<file path="config.mk">
export PLATFORM = asap7
export DESIGN_NAME = config_chain_loader
export DESIGN_NICKNAME = d
export VERILOG_FILES = /design/src/rtl/config_chain_pkg.sv /design/src/rtl/prog_serializer.sv /design/src/rtl/config_chain_loader.sv
export SDC_FILE = /design/constraint.sdc
export NUM_CORES = 1
export LEC_CHECK = 0
export BUFFER_PORTS_ARGS = -buffer_cell BUFx4_ASAP7_75t_R
export CORE_MARGIN = 1.2
export CORE_UTILIZATION = 50
export CORNER = BC
export CTS_CLUSTER_DIAMETER = 40
export DETAILED_ROUTE_END_ITERATION = 10
export PLACE_DENSITY_LB_ADDON = 0.12
export SETUP_SLACK_MARGIN = 10.0
export SYNTH_ARGS = -nofsm -noshare
export SYNTH_HDL_FRONTEND = slang
export SYNTH_SLANG_ARGS = --single-unit
</file>
<file path="constraint.sdc">
# times in ps, capacitances in fF
create_clock -name prog_clk_i -period 210 [get_ports prog_clk_i]
set_clock_uncertainty 5 [all_clocks]
set_input_delay 21 -clock prog_clk_i [delete_from_list [all_inputs] [get_ports prog_clk_i]]
set_output_delay 21 -clock prog_clk_i [all_outputs]
set_load 1 [all_outputs]
</file>
<file path="src/rtl/config_chain_pkg.sv">
// Shared types and helpers for the configuration-chain loader.
// Holds the controller state encoding and the word-count calculation.
package config_chain_pkg;

  typedef enum logic [2:0] {
    IDLE,
    FILL,
    SHIFT,
    VERIFY,
    DONE
  } state_e;

  function automatic int nwords(input int chainLen, input int wordW);
    return (chainLen + wordW - 1) / wordW;
  endfunction

endpackage

</file>
<file path="src/rtl/prog_serializer.sv">
// Parallel-in/serial-out driver for the prog chain: one pass of CHAIN_LEN bits, LSB first.
// A load arriving on the last-bit cycle restarts the pass with no gap in prog_en.
module prog_serializer #(
  parameter int CHAIN_LEN = 16
) (
  input  logic                 clk_i,
  input  logic                 rst_n_i,
  input  logic                 load_i,
  input  logic [CHAIN_LEN-1:0] image_i,
  output logic                 prog_in_o,
  output logic                 prog_en_o,
  output logic                 last_bit_o
);

  localparam int CNT_W = $clog2(CHAIN_LEN + 1);
  localparam logic [CNT_W-1:0] LAST_IDX = CNT_W'(CHAIN_LEN - 1);

  logic [CHAIN_LEN-1:0] shiftReg_q;
  logic [CNT_W-1:0]     bitsLeft_q;
  logic                 progIn_q;
  logic                 progEn_q;

  // bitsLeft_q counts the bits still to come after the one currently on prog_in.
  always_ff @(posedge clk_i or negedge rst_n_i) begin
    if (!rst_n_i) begin
      shiftReg_q <= '0;
      bitsLeft_q <= '0;
      progIn_q   <= 1'b0;
      progEn_q   <= 1'b0;
    end else if (load_i) begin
      shiftReg_q <= image_i >> 1;
      progIn_q   <= image_i[0];
      progEn_q   <= 1'b1;
      bitsLeft_q <= LAST_IDX;
    end else if (progEn_q) begin
      if (bitsLeft_q == '0) begin
        progEn_q <= 1'b0;
        progIn_q <= 1'b0;
      end else begin
        progIn_q   <= shiftReg_q[0];
        shiftReg_q <= shiftReg_q >> 1;
        bitsLeft_q <= bitsLeft_q - 1'b1;
      end
    end
  end

  assign prog_in_o  = progIn_q;
  assign prog_en_o  = progEn_q;
  assign last_bit_o = progEn_q && (bitsLeft_q == '0);

endmodule

</file>
<file path="src/rtl/config_chain_loader.sv">
// Master end of the serial configuration chain: collects host words into an image,
// shifts it into the chain and optionally reads it back to confirm the load.
module config_chain_loader
  import config_chain_pkg::*;
#(
  parameter int CHAIN_LEN = 16,
  parameter int WORD_W    = 8
) (
  input  logic              prog_clk_i,
  input  logic              rst_n_i,
  input  logic              start_i,
  input  logic              verify_en_i,
  input  logic              cfg_valid_i,
  input  logic [WORD_W-1:0] cfg_data_i,
  output logic              cfg_ready_o,
  output logic              prog_in_o,
  output logic              prog_en_o,
  input  logic              prog_out_i,
  output logic              busy_o,
  output logic              done_o,
  output logic              verify_ok_o
);

  localparam int NWORDS = nwords(CHAIN_LEN, WORD_W);
  localparam int IMG_W  = NWORDS * WORD_W;
  localparam int WCNT_W = $clog2(NWORDS + 1);
  localparam logic [WCNT_W-1:0] LAST_WORD = WCNT_W'(NWORDS - 1);

  state_e               state_q;
  logic [WCNT_W-1:0]    wordCnt_q;
  logic [CHAIN_LEN-1:0] image_q;
  logic [IMG_W-1:0]     image_d;
  logic [CHAIN_LEN-1:0] cap_q;
  logic [CHAIN_LEN-1:0] cap_d;
  logic                 verifyReq_q;
  logic                 cfgReady_q;
  logic                 busy_q;
  logic                 done_q;
  logic                 verifyOk_q;

  logic accept;
  logic lastWord;
  logic serLoad;
  logic progEn;
  logic progIn;
  logic lastBit;

  assign accept   = (state_q == FILL) && cfg_valid_i && cfgReady_q;
  assign lastWord = accept && (wordCnt_q == LAST_WORD);
  // The readback pass is launched on the last shift cycle so prog_en never drops.
  assign serLoad  = lastWord || ((state_q == SHIFT) && lastBit && verifyReq_q);

  always_comb begin
    image_d = IMG_W'(image_q);
    if (accept) begin
      image_d[int'(wordCnt_q) * WORD_W +: WORD_W] = cfg_data_i;
    end
  end

  // Captures enter at the top so capture j ends up in bit j after a full pass.
  always_comb begin
    cap_d = cap_q >> 1;
    cap_d[CHAIN_LEN-1] = prog_out_i;
  end

  prog_serializer #(
    .CHAIN_LEN (CHAIN_LEN)
  ) u_serializer (
    .clk_i      (prog_clk_i),
    .rst_n_i    (rst_n_i),
    .load_i     (serLoad),
    .image_i    (image_d[CHAIN_LEN-1:0]),
    .prog_in_o  (progIn),
    .prog_en_o  (progEn),
    .last_bit_o (lastBit)
  );

  always_ff @(posedge prog_clk_i or negedge rst_n_i) begin
    if (!rst_n_i) begin
      state_q     <= IDLE;
      wordCnt_q   <= '0;
      image_q     <= '0;
      cap_q       <= '0;
      verifyReq_q <= 1'b0;
      cfgReady_q  <= 1'b0;
      busy_q      <= 1'b0;
      done_q      <= 1'b0;
      verifyOk_q  <= 1'b0;
    end else begin
      done_q <= 1'b0;
      case (state_q)
        IDLE: begin
          if (start_i) begin
            state_q     <= FILL;
            verifyReq_q <= verify_en_i;
            verifyOk_q  <= 1'b0;
            wordCnt_q   <= '0;
            cfgReady_q  <= 1'b1;
            busy_q      <= 1'b1;
          end
        end
        FILL: begin
          if (accept) begin
            image_q <= image_d[CHAIN_LEN-1:0];
            if (lastWord) begin
              cfgReady_q <= 1'b0;
              state_q    <= SHIFT;
            end else begin
              wordCnt_q <= wordCnt_q + 1'b1;
            end
          end
        end
        SHIFT: begin
          if (lastBit) begin
            if (verifyReq_q) begin
              state_q <= VERIFY;
            end else begin
              state_q    <= DONE;
              done_q     <= 1'b1;
              verifyOk_q <= 1'b0;
            end
          end
        end
        VERIFY: begin
          if (progEn) begin
            cap_q <= cap_d;
          end
          if (lastBit) begin
            state_q    <= DONE;
            done_q     <= 1'b1;
            verifyOk_q <= (cap_d == image_q);
          end
        end
        DONE: begin
          state_q <= IDLE;
          busy_q  <= 1'b0;
        end
        default: begin
          state_q <= IDLE;
        end
      endcase
    end
  end

  assign cfg_ready_o = cfgReady_q;
  assign prog_in_o   = progIn;
  assign prog_en_o   = progEn;
  assign busy_o      = busy_q;
  assign done_o      = done_q;
  assign verify_ok_o = verifyOk_q;

endmodule

</file>
# --- After elaboration in Yosys (flattened, before gate mapping) ---
# Index checks and enable logic that the tools add are counted.
word_totals:
  reg_bits: 65
  elab_cells: 93
op_classes:
  shift: 2
  add_sub_neg: 3
  reduce_logical: 22
  eq_ne: 14
  n_mux: 39
ops:
  columns: ["op", "count"]
  rows:
  - ["16-bit 2-to-1 mux", 4]
  - ["5-bit negator with 33-bit output", 1]
  - ["8-bit by 33-bit variable shift with 16-bit output, first input constant", 1]
  - ["8-bit by 33-bit variable part select with 16-bit output", 1]
  - ["3-bit 2-to-1 mux", 6]
  - ["16-bit bitwise mux", 1]
  - ["16-bit == test", 1]
  - ["1-bit 2-to-1 mux", 16]
  - ["2-bit != test, second input constant", 8]
  - ["5-bit 2-to-1 mux", 3]
  - ["3-bit one-hot mux with 4 select lines", 1]
  - ["2-bit AND reduction", 5]
  - ["5-bit AND reduction", 2]
  - ["4-bit AND reduction", 2]
  - ["3-bit by 2-bit == test with 1-bit output, second input constant", 2]
  - ["1-bit logical AND", 6]
  - ["2-bit 2-to-1 mux", 3]
  - ["1-bit one-hot mux with 2 select lines", 3]
  - ["2-bit nonzero test", 3]
  - ["5-bit zero test", 1]
  - ["5-bit by 1-bit subtractor with 5-bit output, second input constant", 1]
  - ["2-bit one-hot mux with 2 select lines", 1]
  - ["3-bit by 1-bit == test with 1-bit output, second input constant", 1]
  - ["3-bit == test, second input constant", 1]
  - ["other kinds (6)", 6]

# --- Longest topological paths before layout ---
# Gate-level depths: netlist (run 1).
logic_depth:
  depth_word: 7
  mapped_depth: 8
  depth_no_buf: 5

# --- Hierarchy ---
# A second synthesis (run 1) with hierarchy kept.
hier_totals:
  cells_unflattened: 343
  hier_area_um2: 52.619
modules_own_cells:
  columns: ["mod", "area_per_inst_um2", "cells_each", "instances"]
  rows:
  - ["config_chain_loader", 33.782, 221, 1]
  - ["prog_serializer", 18.837, 122, 1]

# --- Least setup slack after synthesis (run 1) ---
# No wires, ideal clock.
synth_path:
  path_type: "register to register"
  start: "register state_q[0]"
  end: "register u_serializer.shiftReg_q[10]"
  required_time_ps: 190.4
  path_stages_with_launch: 9
  t_arrival_ps: 175.1
  period_less_slack_ps: 194.7
  setup_slack_ps: 15.3
  path_cell_list: "DFFASRHQNx1 INVx2 AND3x1 BUFx3 NAND2x2 BUFx6f NAND2x2 BUFx6f AO21x2"
synth_between:
  elab_chain_len: 7
  elab_cells_between_ends: 13
  cone_classes: "eq/ne (3); mux (2); reduce/logical (8)"
synth_lines:
  columns: ["element", "line_no", "source"]
  rows:
  - ["start, declared", "config_chain_loader.sv:29", "state_e state_q;"]
  - ["start signal, assigned", "config_chain_loader.sv:80", "state_q <= IDLE;"]
  - ["start signal, assigned", "config_chain_loader.sv:94", "state_q <= FILL;"]
  - ["start signal, assigned", "config_chain_loader.sv:107", "state_q <= SHIFT;"]
  - ["3-bit by 1-bit == test with 1-bit output", "config_chain_loader.sv:48", "assign accept = (state_q == FILL) && cfg_valid_i && cfgReady_q;"]
  - ["1-bit logical AND (2 in a row)", "config_chain_loader.sv:48", null]
  - ["1-bit logical AND", "config_chain_loader.sv:49", "assign lastWord = accept && (wordCnt_q == LAST_WORD);"]
  - ["1-bit logical OR", "config_chain_loader.sv:51", "assign serLoad = lastWord || ((state_q == SHIFT) && lastBit && verifyReq_q);"]
  - ["2-bit != test (no line) / 2-bit nonzero test (equally long branches)", null, null]
  - ["2-bit AND reduction (no line)", null, null]
  - ["end signal, assigned", "prog_serializer.sv:31", "shiftReg_q <= image_i >> 1;"]
  - ["end signal, assigned", "prog_serializer.sv:41", "shiftReg_q <= shiftReg_q >> 1;"]
  - ["end, declared", "prog_serializer.sv:18", "logic [CHAIN_LEN-1:0] shiftReg_q;"]
# Parallel ways exist; a longest one is shown, timed or not.
# A chain may end at the register's enable or synchronous reset.

# --- Worst setup path after layout (run 1) ---
layout_path:
  start: "register cap_q[8]"
  end: "register verifyOk_q (netlist: verify_ok_o)"
layout_between:
  elab_chain_len: 3
layout_lines:
  columns: ["element", "line_no", "source"]
  rows:
  - ["start, declared", "config_chain_loader.sv:33", "logic [CHAIN_LEN-1:0] cap_q;"]
  - ["start signal, assigned", "config_chain_loader.sv:126", "cap_q <= cap_d;"]
  - ["16-bit == test", "config_chain_loader.sv:131", "verifyOk_q <= (cap_d == image_q);"]
  - ["1-bit 2-to-1 mux", "config_chain_loader.sv:128", "if (lastBit) begin"]
  - ["1-bit one-hot mux with 3 select lines", "config_chain_loader.sv:91", "case (state_q)"]
  - ["end signal, assigned", "config_chain_loader.sv:131", null]
  - ["end, declared", "config_chain_loader.sv:39", "logic verifyOk_q;"]
# No other way between the ends. The select of a mux whose other input is x is not followed.

==> metrics.md, run 1 <==
| Metric | Value |
|---|---|
| Cell type with the largest total area after synthesis | DFFASRHQNx1 |
| Kind of end point of the critical path | register |
| Number of distinct library cells after synthesis | 38 |
| Worst setup slack after placement | between 10 and 15 ps |
| Number of buffers added by the clock tree synthesis step | 9 |
| Total iterations of the first detailed-routing run | 4 |
| PortBufs | 19 |
| Slowest cell on the critical path | DFFASRHQNx1 |
| Register clock-pin slew on the reported worst setup and hold paths | ~25 ps |
| Vias in the first global route | 2,970 |
| Total GRT Usage | approximately 7.5% |
| Pwr per Cell Area | roughly 42,000 nW/µm² |
| Worst-case vdd ir drop | 13.3 mV |
| Clock period minus worst slack | roughly 200 ps |
| Remaining Overflow, GRT | 0 |
| Final critical-path setup slack | between 10 and 15 ps |
| Antenna diode count | 0 |
| I/O Pins | 20 |
| Pin count of the biggest net entering global routing | 64 |
| Layout overhead on the synthesized area | 21.5% |
| Core region area | roughly 96 µm² |
| Commonest register cell after synthesis | DFFASRHQNx1 |
| Total number of clock tree sinks | 63 |
| Leading cell types by total area after synthesis | DFFASRHQNx1 (49%), AO21x1 (5.2%), AND2x2 (5.0%) |
| Cell area after synthesis | between 40 and 50 µm² |
| Highest clock rate | a little over 5 GHz |
| Buffer and inverter count on the worst path | 0 |
| Worst-skew pair later-pin latency | approximately 46 ps |
| Routability cong. | ~0.54 |
| Clock buffer depth | 2 |
| Share of Yosys cell area claimed by the top area cell type | about half |
| Worst min-delay path class | in2async |
| DRC violation total after the first TritonRoute iteration | between 100 and 150 |
| Reg-to-reg setup timing slack | 14 ps |
| Fraction of layout instances using a drive strength above 1 | a little over a third |
| Fin nets | around 450 |
| Number of H-tree branching levels | 3 |
| Max-capacitance violation count | 0 |
| Average cell area after synthesis | around 0.16 µm² |
| Peak fanout along the critical path | 3 |
| Number of cells on the worst reg-to-reg path | 5 |
| Peak per-stage delay on the critical path | ~55 ps |
| Sequential element share of the synthesized area | between 40% and 50% |
| Final worst path period share | roughly 93% |
| Tightest hold margin | 2.46 ps |
| Setup TNS after final layout | 0 ps |
| Final-report hold violation count | 0 |
| Kind of start point of the critical path | register |
| Post-synthesis cell count | roughly 310 |
| Class of the most critical setup path | reg2reg |
| Yosys reg bits | 63 |
| Clock root cell | BUFx2 |
| Total Die Area | between 150 and 200 µm² |
| Placed Instances | roughly 460 |
| Unrepaired setup endpoints after global routing | false |
| Status | finished clean |
| Detail Placement HPWL | around 640 µm |
| Number of rows created at floorplan | 36 |
| Number of warnings reported in the yosys synthesis log | 1 |
| Die width | 12.3 µm |
| Crit-path most repeated cell | OR5x1 |
| Cell class contributing the biggest share of worst-path delay | simple AND/OR/NAND/NOR gates |
| Die Y-Extent | around 12 µm |
| Aggregate routed wire length | around 900 µm |
| RR Startpoint | cap_q[8] |
| Req. time, crit path | ~240 ps |
| Vias per std cell | between 6 and 7 |
| First-pass GRT wire length | roughly 1400 µm |
| Async set-reset flop share out of synthesis | between 90% and 100% |
| Effective utilization at floorplan | between 50% and 60% |
| Reg-to-reg critical path endpoint | verify_ok_o |
| Leakage | around 32 nW |
| Number of remaining DRC errors | 0 |
| Slew Limit Fails | 0 |
| Slew HR | 55.4% |
| Count of final setup violators | 0 |
| Vias after detailed routing | approximately 3.2k |
| Transition time of the tightest slew-check pin | about 140 ps |
| Ordered cell list for the critical path | XOR2x1 > OR4x1 > OR5x1 > OR5x1 > OAI21x1 |
| TritonCTS clock tree | built |
| Detail Route Antenna Nets | 0 |
| Cell Count, Final, Fillers Out | 510 |
| Post-DR wirelength/cell | ~1.7 µm |
| Crit path arrival time | 224 ps |
## cell type report
class	count	area, µm²
sequential	63	23.9
inverter	25	1.15
tap	72	2.10
clock inverter	2	0.146
tie	63	2.76
clock buffer	14	1.39
multi-input combinational	208	22.1
timing repair buffer	63	5.83
fill	513	36.2
## registers in the layout (all words and copies together), names as in the netlist
register and count:
u_serializer.shiftReg_q 15, cap_q 15, busy_o 1, verifyReq_q 1, u_serializer.prog_en_o 1, wordCnt_q 2, verify_ok_o 1, image_q 16
u_serializer.prog_in_o 1, state_q 3, u_serializer.bitsLeft_q 5, done_o 1, cfg_ready_o 1
## cells in the final DEF (no fill, tap or decap), types with 2 or more instances in the layout
| cell | instances |
|---|---|
| INVx2 | 2 |
| DFFASRHQNx1 | 63 |
| AO21x1 | 29 |
| BUFx8 | 2 |
| XOR2x2 | 13 |
| BUFx4 | 19 |
| AND4x2 | 2 |
| XOR2x1 | 3 |
| NOR2x1 | 14 |
| BUFx2 | 32 |
| OR5x1 | 2 |
| OR3x1 | 8 |
| OA21x2 | 7 |
| TIEHIx1 | 63 |
| AND4x1 | 9 |
| OR2x2 | 2 |
| OAI22x1 | 2 |
| INVx1 | 22 |
| OR4x1 | 3 |
| INVx3 | 3 |
| BUFx3 | 19 |
| AND2x2 | 28 |
| NAND2x2 | 2 |
| AND3x1 | 11 |
| AO21x2 | 8 |
| AOI21x1 | 19 |
| OA211x2 | 4 |
| NAND2x1 | 19 |
| OAI21x1 | 11 |
| XNOR2x2 | 2 |
| AOI211x1 | 2 |
| BUFx6f | 3 |
## cell usage after synthesis, types with 3 or more instances
library cell	count
DFFASRHQNx1	63
BUFx6f	6
AND2x2	28
XOR2x1	3
OA21x2	7
OR4x1	3
AND3x1	11
INVx1	22
AND4x1	9
OR2x2	3
NOR2x1	14
AO21x2	8
OAI21x1	11
AOI21x1	19
NAND2x1	19
OA211x2	4
XOR2x2	13
BUFx2	3
AO21x1	29
BUFx3	5
OR3x1	8
## routing by layer
layer / routed length [µm] / GRT usage (%) / up-vias / part of all wire (%)
M1: - / - / 1228 / -
M7: 0 / 0 / - / 0
M4: 59 / 1.80 / 21 / 6.7
M2: 355 / 18.0 / 1810 / 40
M6: 0 / 0 / 0 / 0
M5: 28 / 2.54 / 0 / 3.2
M3: 441 / 14.7 / 144 / 50
## cells by family after synthesis
logic type	Yosys count	synth area share (%)
AOI/OAI and AO/OA	85	18.6
xor gates and xnor gates	18	6.00
buffers and inverters	41	5.97
DFF	63	48.9
other	1	0.0896
and+or+nand+nor	105	20.4
## through the flow
stage | power, mW | area (µm²) | util [%]
floorplan | 1.98 | 51.6 | -
finish | 2.48 | 59.3 | 62.1
global placement | 2.11 | 55.0 | 57.6
CTS | 2.43 | 57.9 | 60.6
global route | 2.57 | 59.3 | 62.1
detailed placement | 2.12 | 55.0 | 57.6
## repair_timing
action	CTS	global route
resized for setup	1	1
setup buffers	0	11
endpoints found under the setup margin	1	19
pin swaps	0	3
hold buffers	18	3
hold endpoints to repair	81	8
## worst register-to-register path, stage delays in order, from the launching register on
cell and delay [ps]:
DFFASRHQNx1 55, XOR2x1 22, OR4x1 26, OR5x1 32, OR5x1 34, OAI21x1 9
## where the power goes
group	switching (mW)	leakage (nW)	internal, mW
Combinational	0.550	23.0	0.679
Sequential	0.197	7.52	0.739
Clock	0.162	1.11	0.148
Total	0.910	31.6	1.57
## worst max-delay path by stage
stage                                from                     endpoint  slack [ps]  cells past startpoint
6_report                         cap_q[8]                  verify_ok_o          14                      5
4_1_cts                        state_q[1]   u_serializer.shiftReg_q[8]          10                      5
3_3_place_gp                   image_q[7]                  verify_ok_o          14                      5
3_5_place_dp   u_serializer.bitsLeft_q[0]  u_serializer.shiftReg_q[13]          13                      6
2_1_floorplan                  state_q[0]  u_serializer.shiftReg_q[10]          15                      8
5_1_grt                      wordCnt_q[0]   u_serializer.shiftReg_q[5]           9                      6
(Power assumes the default switching activity.)
==> inputs of run 2 (changes only) <==
--- a/config.mk
+++ b/config.mk
@@ -7,7 +7,7 @@
 export LEC_CHECK = 0
 export BUFFER_PORTS_ARGS = -buffer_cell BUFx4_ASAP7_75t_R
 export CORE_MARGIN = 1.2
-export CORE_UTILIZATION = 50
+export CORE_UTILIZATION = 30
 export CORNER = BC
 export CTS_CLUSTER_DIAMETER = 40
 export DETAILED_ROUTE_END_ITERATION = 10
==> run 2 against run 1 <==
  * Sequential share of layout area decreased by 0.50 points
  * Largest power group unchanged
  * Setup slack worse by 3.1 ps
  * Design area up 1.3%
  * Global-route usage down 2.1 points
  * Clock power rose by 28%
  * Critical path depth unchanged
  * First-iteration DRC count decreased by 40%
==> metrics.md, run 2 (synthesis gave the netlist of run 1 again) <==
| Metric | Value |
|---|---|
| Status | finished clean |
| Remaining Overflow, GRT | 0 (unchanged) |
| Register clock-pin slew on the reported worst setup and hold paths | 15 ps (-10 ps) |
| Total Die Area | 230 µm² (+52%) |
| Total GRT Usage | 5.44% (-2.1 points) |
| Transition time of the tightest slew-check pin | 125 ps (-17.3 ps) |
| Flip-flop count of the largest register, all copies and words added | 16 (unchanged) |
| Switching power | 0.915 mW (+0.57%) |
| Number of buffers added by the clock tree synthesis step | 9 (unchanged) |
| RR Startpoint | image_q[7] |
| Number of remaining DRC errors | 0 (unchanged) |
| Fraction of layout instances using a drive strength above 1 | 35.2% (-0.15 points) |
| Number of H-tree branching levels | 3 (unchanged) |
| Slew HR | 60.8% (+5.4 points) |
| Pwr per Cell Area | 42,700 nW/µm² (+2.4%) |
| Unrepaired setup endpoints after global routing | true |
| Most frequent cells in the layout | DFFASRHQNx1 (63), TIEHIx1 (63), AO21x1 (29) |
| Part of the power in combinational logic | 48.2% (-1.5 points) |
| Kind of end point of the critical path | register |
| Max-capacitance violation count | 0 (unchanged) |
| Total number of clock tree sinks | 63 (unchanged) |
| Number of cells on the worst reg-to-reg path | 5 (unchanged) |
| Clock buffer depth | 2 (unchanged) |
| Reg-to-reg setup timing slack | 11 ps (-3 ps) |
| Vias per std cell | 6.10 (-2.9%) |
| Leakage | 31.5 nW (-0.39%) |
| Fin nets | 446 (-0.22%) |
| Aggregate routed wire length | 969 µm (+9.7%) |
| Reg-to-reg critical path endpoint | verify_ok_o |
| Worst min-delay path class | in2async |
| Clock root cell | BUFx4 |
| TritonCTS clock tree | built |
| Peak fanout along the critical path | 3 (unchanged) |
| Vias after detailed routing | 3,225 (+0.69%) |
| Class of the most critical setup path | reg2reg |
| Final core occ | 38.1% (-24 points) |
| Detail Placement HPWL | 698 µm (+9.5%) |
| Cell class contributing the biggest share of worst-path delay | simple AND/OR/NAND/NOR gates |
| Crit path arrival time | 226 ps (about the same) |
| Kind of start point of the critical path | register |
| Final worst path period share | 94.6% (+1.5 points) |
| Core region area | 158 µm² (+65%) |
| Antenna diode count | 0 (unchanged) |
| Layout overhead on the synthesized area | 23.0% |
| Effective utilization at floorplan | 31.0% (-20 points) |
| Routability cong. | 0.543 (+0.18%) |
| Die width | 15.2 µm (+23%) |
| Crit-path most repeated cell | OR5x1 |
| Layout Cell Area excl Fill | 60.1 µm² (+1.3%) |
| Ordered cell list for the critical path | XOR2x1 > OR4x1 > OR5x1 > OR5x1 > OAI21x1 |
| Number of rows created at floorplan | 46 (+28%) |
| Top reg by flops | image_q |
| Buffer and inverter count on the worst path | 0 (unchanged) |
| Highest clock rate | 5.04 GHz (-1.5%) |
| Setup TNS after final layout | 0 ps (unchanged) |
| Count of final setup violators | 0 (unchanged) |
| I/O Pins | 20 (unchanged) |
| Pin count of the biggest net entering global routing | 64 (unchanged) |
| Final-report hold violation count | 0 (unchanged) |
| Peak per-stage delay on the critical path | 52 ps (-3 ps) |
| Power Internal | 1.65 mW (+5.5%) |
| DRC violation total after the first TritonRoute iteration | 64 (-40%) |
| Worst-case vdd ir drop | 6.95 mV (-48%) |
| Post-DR wirelength/cell | 1.83 µm (+5.8%) |
| PortBufs | 19 (unchanged) |
| First-pass GRT wire length | 1540 µm (+6.4%) |
| Req. time, crit path | 237 ps (-2 ps) |
| Worst-skew pair later-pin latency | 47 ps (about the same) |
| Clock network fraction of design power | 15.5% (+3.0 points) |
| Die Y-Extent | 15.2 µm (+23%) |
| Net Sw Frac | 35.7% (-1.1 points) |
| Slew Limit Fails | 0 (unchanged) |
| Detail Route Antenna Nets | 0 (unchanged) |
| Vias in the first global route | 3,013 (+1.4%) |
| Post-detailed-placement cell area | 56.0 µm² (+1.9%) |
| Slowest cell on the critical path | DFFASRHQNx1 |
| Clock period minus worst slack | 199 ps (+3.07 ps) |
| Flop pwr share | 36.3% (-1.5 points) |
| Largest regs | image_q (16), cap_q (15), u_serializer.shiftReg_q (15) |
| Total iterations of the first detailed-routing run | 4 (unchanged) |
run 2: area by class of cell:
| type | instances | area (µm²) |
|---|---|---|
| tie | 63 | 2.76 |
| sequential | 63 | 23.9 |
| timing repair buffer | 62 | 5.51 |
| clock buffer | 15 | 1.94 |
| clock inverter | 1 | 0.0729 |
| multi-input combinational | 208 | 22.1 |
| tap | 92 | 2.68 |
| inverter | 25 | 1.15 |
| fill | 792 | 97.5 |
run 2: power groups by stage:
| stage | Combinational [mW] | Clock, mW | Sequential (mW) |
|---|---|---|---|
| 5_1_grt | 1.30 | 0.419 | 0.949 |
| 6_report | 1.24 | 0.398 | 0.933 |
| 2_1_floorplan | 1.05 | 0 | 0.932 |
| 4_1_cts | 1.22 | 0.405 | 0.939 |
| 3_5_place_dp | 1.20 | 0 | 0.952 |
| 3_3_place_gp | 1.20 | 0 | 0.952 |
run 2: routing by layer:
metal | routed length [µm] | vias up | global-route usage [%]
M7 | 0 | - | 0
M6 | 0 | 0 | 0
M5 | 31 | 0 | 2.27
M4 | 37 | 29 | 1.37
M3 | 447 | 97 | 9.90
M2 | 453 | 1873 | 13.2
M1 | - | 1226 | -
run 2: what timing repair did:
item                       CTS  global route
hold endpoints to repair    81             2
setup buffers                1             4
resized for setup            1             0
hold buffers                20             1
setup endpoints to repair    3             9
run 2: worst max-delay path by stage:
stage / start / to / slack [ps] / cells after the start
finish: image_q[7] / verify_ok_o / 11 / 5
CTS: image_q[7] / verify_ok_o / 10 / 5
global placement: cap_q[8] / verify_ok_o / 12 / 5
global route: cap_q[5] / verify_ok_o / 7 / 5
detailed placement: cap_q[8] / verify_ok_o / 12 / 5
floorplan: state_q[0] / u_serializer.shiftReg_q[10] / 15 / 8
run 2: metrics by stage:
stage,power [mW],setup WS [ps],cells,hold slack (ps)
after floorplan,1.98,15.3,375,-0.903
after global placement,2.15,12.4,487,36.4
after detailed placement,2.15,11.6,487,36.6
after CTS,2.56,10.2,524,0.537
after global routing,2.67,7.10,529,1.80
final,2.57,11.4,529,3.10
==> inputs of run 3 (changes only) <==
--- a/config.mk
+++ b/config.mk
@@ -5,12 +5,12 @@
 export SDC_FILE = /design/constraint.sdc
 export NUM_CORES = 1
 export LEC_CHECK = 0
-export BUFFER_PORTS_ARGS = -buffer_cell BUFx4_ASAP7_75t_R
 export CORE_MARGIN = 1.2
 export CORE_UTILIZATION = 30
 export CORNER = BC
 export CTS_CLUSTER_DIAMETER = 40
 export DETAILED_ROUTE_END_ITERATION = 10
+export DONT_BUFFER_PORTS = 1
 export PLACE_DENSITY_LB_ADDON = 0.12
 export SETUP_SLACK_MARGIN = 10.0
 export SYNTH_ARGS = -nofsm -noshare
==> run 3 against run 2 <==
  * Core utilization down 0.66 points
  * Flip-flop and latch count unchanged
  * Sequential share of layout area up 0.70 points
  * Design area down 1.7%
  * Global-route usage up 0.18 points
==> metrics.md, run 3 (synthesis gave the netlist of run 1 again) <==
| Metric | Value |
|---|---|
| Status | finished clean |
| Net Sw Frac | 36.2% (+0.53 points) |
| Aggregate routed wire length | 1000 µm (+3.4%) |
| Unrepaired setup endpoints after global routing | false |
| I/O Pins | 20 (unchanged) |
| Effective utilization at floorplan | 31.0% (unchanged) |
| Placed Instances | 466 (-4.3%) |
| Post-detailed-placement cell area | 53.9 µm² (-3.8%) |
| Kind of start point of the critical path | register |
| Flip-flop count of the largest register, all copies and words added | 16 (unchanged) |
| Fill count | 814 (+2.8%) |
| Total area of sequential cells | 23.9 µm² (unchanged) |
| Worst setup slack after placement | 9.09 ps (-2.48 ps) |
| Fin nets | 443 (-0.67%) |
| Number of remaining DRC errors | 0 (unchanged) |
| Flop pwr share | 37.1% (+0.8 points) |
| Req. time, crit path | 237 ps (about the same) |
| Total Die Area | 230 µm² (unchanged) |
| Detail Route Antenna Nets | 0 (unchanged) |
| Max-capacitance violation count | 0 (unchanged) |
| Routability cong. | 0.536 (-1.2%) |
| Count of final setup violators | 0 (unchanged) |
| Vias after detailed routing | 3,225 (unchanged) |
| Vias in the first global route | 3,051 (+1.3%) |
| Total GRT Usage | 5.61% (+0.18 points) |
| Worst min-delay path class | in2reg |
| Number of H-tree branching levels | 3 (unchanged) |
| Clock root cell | BUFx4 |
| Setup TNS after final layout | 0 ps (unchanged) |
| Slew Limit Fails | 0 (unchanged) |
| Layout Cell Area excl Fill | 59.0 µm² (-1.7%) |
| Clock buffer depth | 2 (unchanged) |
| Remaining Overflow, GRT | 0 (unchanged) |
| Worst-skew pair later-pin latency | 46 ps (about the same) |
| TritonCTS clock tree | built |
| Antenna diode count | 0 (unchanged) |
| Most frequent cells in the layout | DFFASRHQNx1 (63), TIEHIx1 (63), BUFx2 (39) |
| Highest clock rate | 5.14 GHz (+2.0%) |
| Class of the most critical setup path | reg2reg |
| Crit path arrival time | 222 ps (-4 ps) |
| Slew HR | 28.4% (-32 points) |
| Part of the power in combinational logic | 49.5% (+1.3 points) |
| Final-report hold violation count | 0 (unchanged) |
| Kind of end point of the critical path | register |
| Total iterations of the first detailed-routing run | 4 (unchanged) |
| Post-DR wirelength/cell | 1.91 µm (+4.2%) |
| Total area of multi-input combinational cells | 22.1 µm² (+0.13%) |
| Die Y-Extent | 15.2 µm (unchanged) |
| Total number of clock tree sinks | 63 (unchanged) |
| Leakage | 30.4 nW (-3.4%) |
| Vias per std cell | 6.14 (+0.76%) |
| Peak fanout along the critical path | 16 (+13) |
| Detail Placement HPWL | 695 µm (-0.43%) |
| Number of rows created at floorplan | 46 (unchanged) |
| Largest regs | image_q (16), cap_q (15), u_serializer.shiftReg_q (15) |
| Worst-case vdd ir drop | 6.48 mV (-6.7%) |
| First-pass GRT wire length | 1600 µm (+3.6%) |
| Clock network fraction of design power | 13.4% (-2.1 points) |
| Switching power | 0.914 mW (-0.13%) |
| PortBufs | 0 (-19) |
| Core region area | 158 µm² (unchanged) |
| Pin count of the biggest net entering global routing | 64 (unchanged) |
| DRC violation total after the first TritonRoute iteration | 87 (+36%) |
| Final critical-path setup slack | 15.3 ps (+3.91 ps) |
| Cell Count, Final, Fillers Out | 525 (-0.76%) |
| Top reg by flops | image_q |
| Final worst path period share | 92.7% (-1.9 points) |
| Layout overhead on the synthesized area | 20.9% |
| Die width | 15.2 µm (unchanged) |
| Number of buffers added by the clock tree synthesis step | 9 (unchanged) |
| Transition time of the tightest slew-check pin | 229 ps (+104 ps) |
| Clock period minus worst slack | 195 ps (-3.91 ps) |
| Power Internal | 1.61 mW (-2.4%) |
| Register clock-pin slew on the reported worst setup and hold paths | 15 ps (about the same) |
| Pwr per Cell Area | 42,800 nW/µm² (+0.14%) |
| Fraction of layout instances using a drive strength above 1 | 34.9% (-0.37 points) |
-- run 3: cell count changes in the layout (fill, tap and decap cells not counted), moves of 2 or more --
cell | previous run | this run
BUFx12 | 3 | 0
BUFx2 | 23 | 39
BUFx4 | 28 | 9
BUFx8 | 1 | 3
-- run 3: worst paths after layout --
kind | startpoint | slack [ps] | endpoint | cells past startpoint
worst max-delay path | state_q[0] | 15 | image_q[7] | 7
worst max register to register | state_q[0] | 15 | image_q[7] | 7
worst min-delay path | cfg_data_i[5] | 3 | u_serializer.shiftReg_q[12] | 3
max in group asynchronous | rst_n_i | 143 | cap_q[12] | 1
min in group asynchronous | rst_n_i | 5 | u_serializer.bitsLeft_q[2] | 1
worst min register to register | cap_q[1] | 37 | cap_q[1] | 1
-- run 3: area by class of cell --
class                      instances  area share, %
tap                               92           4.54
sequential                        63           40.4
tie                               63           4.67
clock buffer                      15           2.81
multi-input combinational        208           37.5
timing repair buffer              59           8.10
inverter                          25           1.98
-- run 3: routing by layer --
layer  vias up  wire (µm)  global-route usage (%)
M2        1917        470                    13.6
M1        1217          -                       -
M6           0          0                       0
M3          64        467                    10.2
M7           -          0                       0
M5           0         35                    2.44
M4          27         29                    1.32
-- run 3: timing repair --
item                                    in CTS  in global routing
hold buffers                                36                  0
resized for setup                            0                  4
endpoints found under the setup margin       3                 15
gates cloned                                 0                  0
pin swaps                                    1                  1
endpoints found under the hold margin       94                  0
setup buffers                                7                  1
-- run 3: worst max-delay path, stage by stage, from the launching register on --
cell         delay, ps
DFFASRHQNx1         48
INVx2               13
AND3x1              28
BUFx4f              25
NAND2x1             18
NAND2x1             12
OA21x2              16
BUFx2               12
-- run 3: power groups by stage --
stage / registers, mW / clock network [mW] / logic (mW)
floorplan: 0.932 / 0 / 1.05
global placement: 0.955 / 0 / 1.14
detailed placement: 0.955 / 0 / 1.15
CTS: 0.939 / 0.347 / 1.25
global route: 0.953 / 0.362 / 1.31
finish: 0.937 / 0.339 / 1.25
-- run 3: through the flow --
step / total power, mW / hold slack [ps] / util, %
after global placement: 2.10 / 5.89 / 34.2
after floorplan: 1.98 / -0.903 / -
after CTS: 2.53 / 1.20 / 37.3
after detailed placement: 2.10 / 5.74 / 34.2
final: 2.53 / 3.29 / 37.5
after global routing: 2.63 / 0.0568 / 37.5
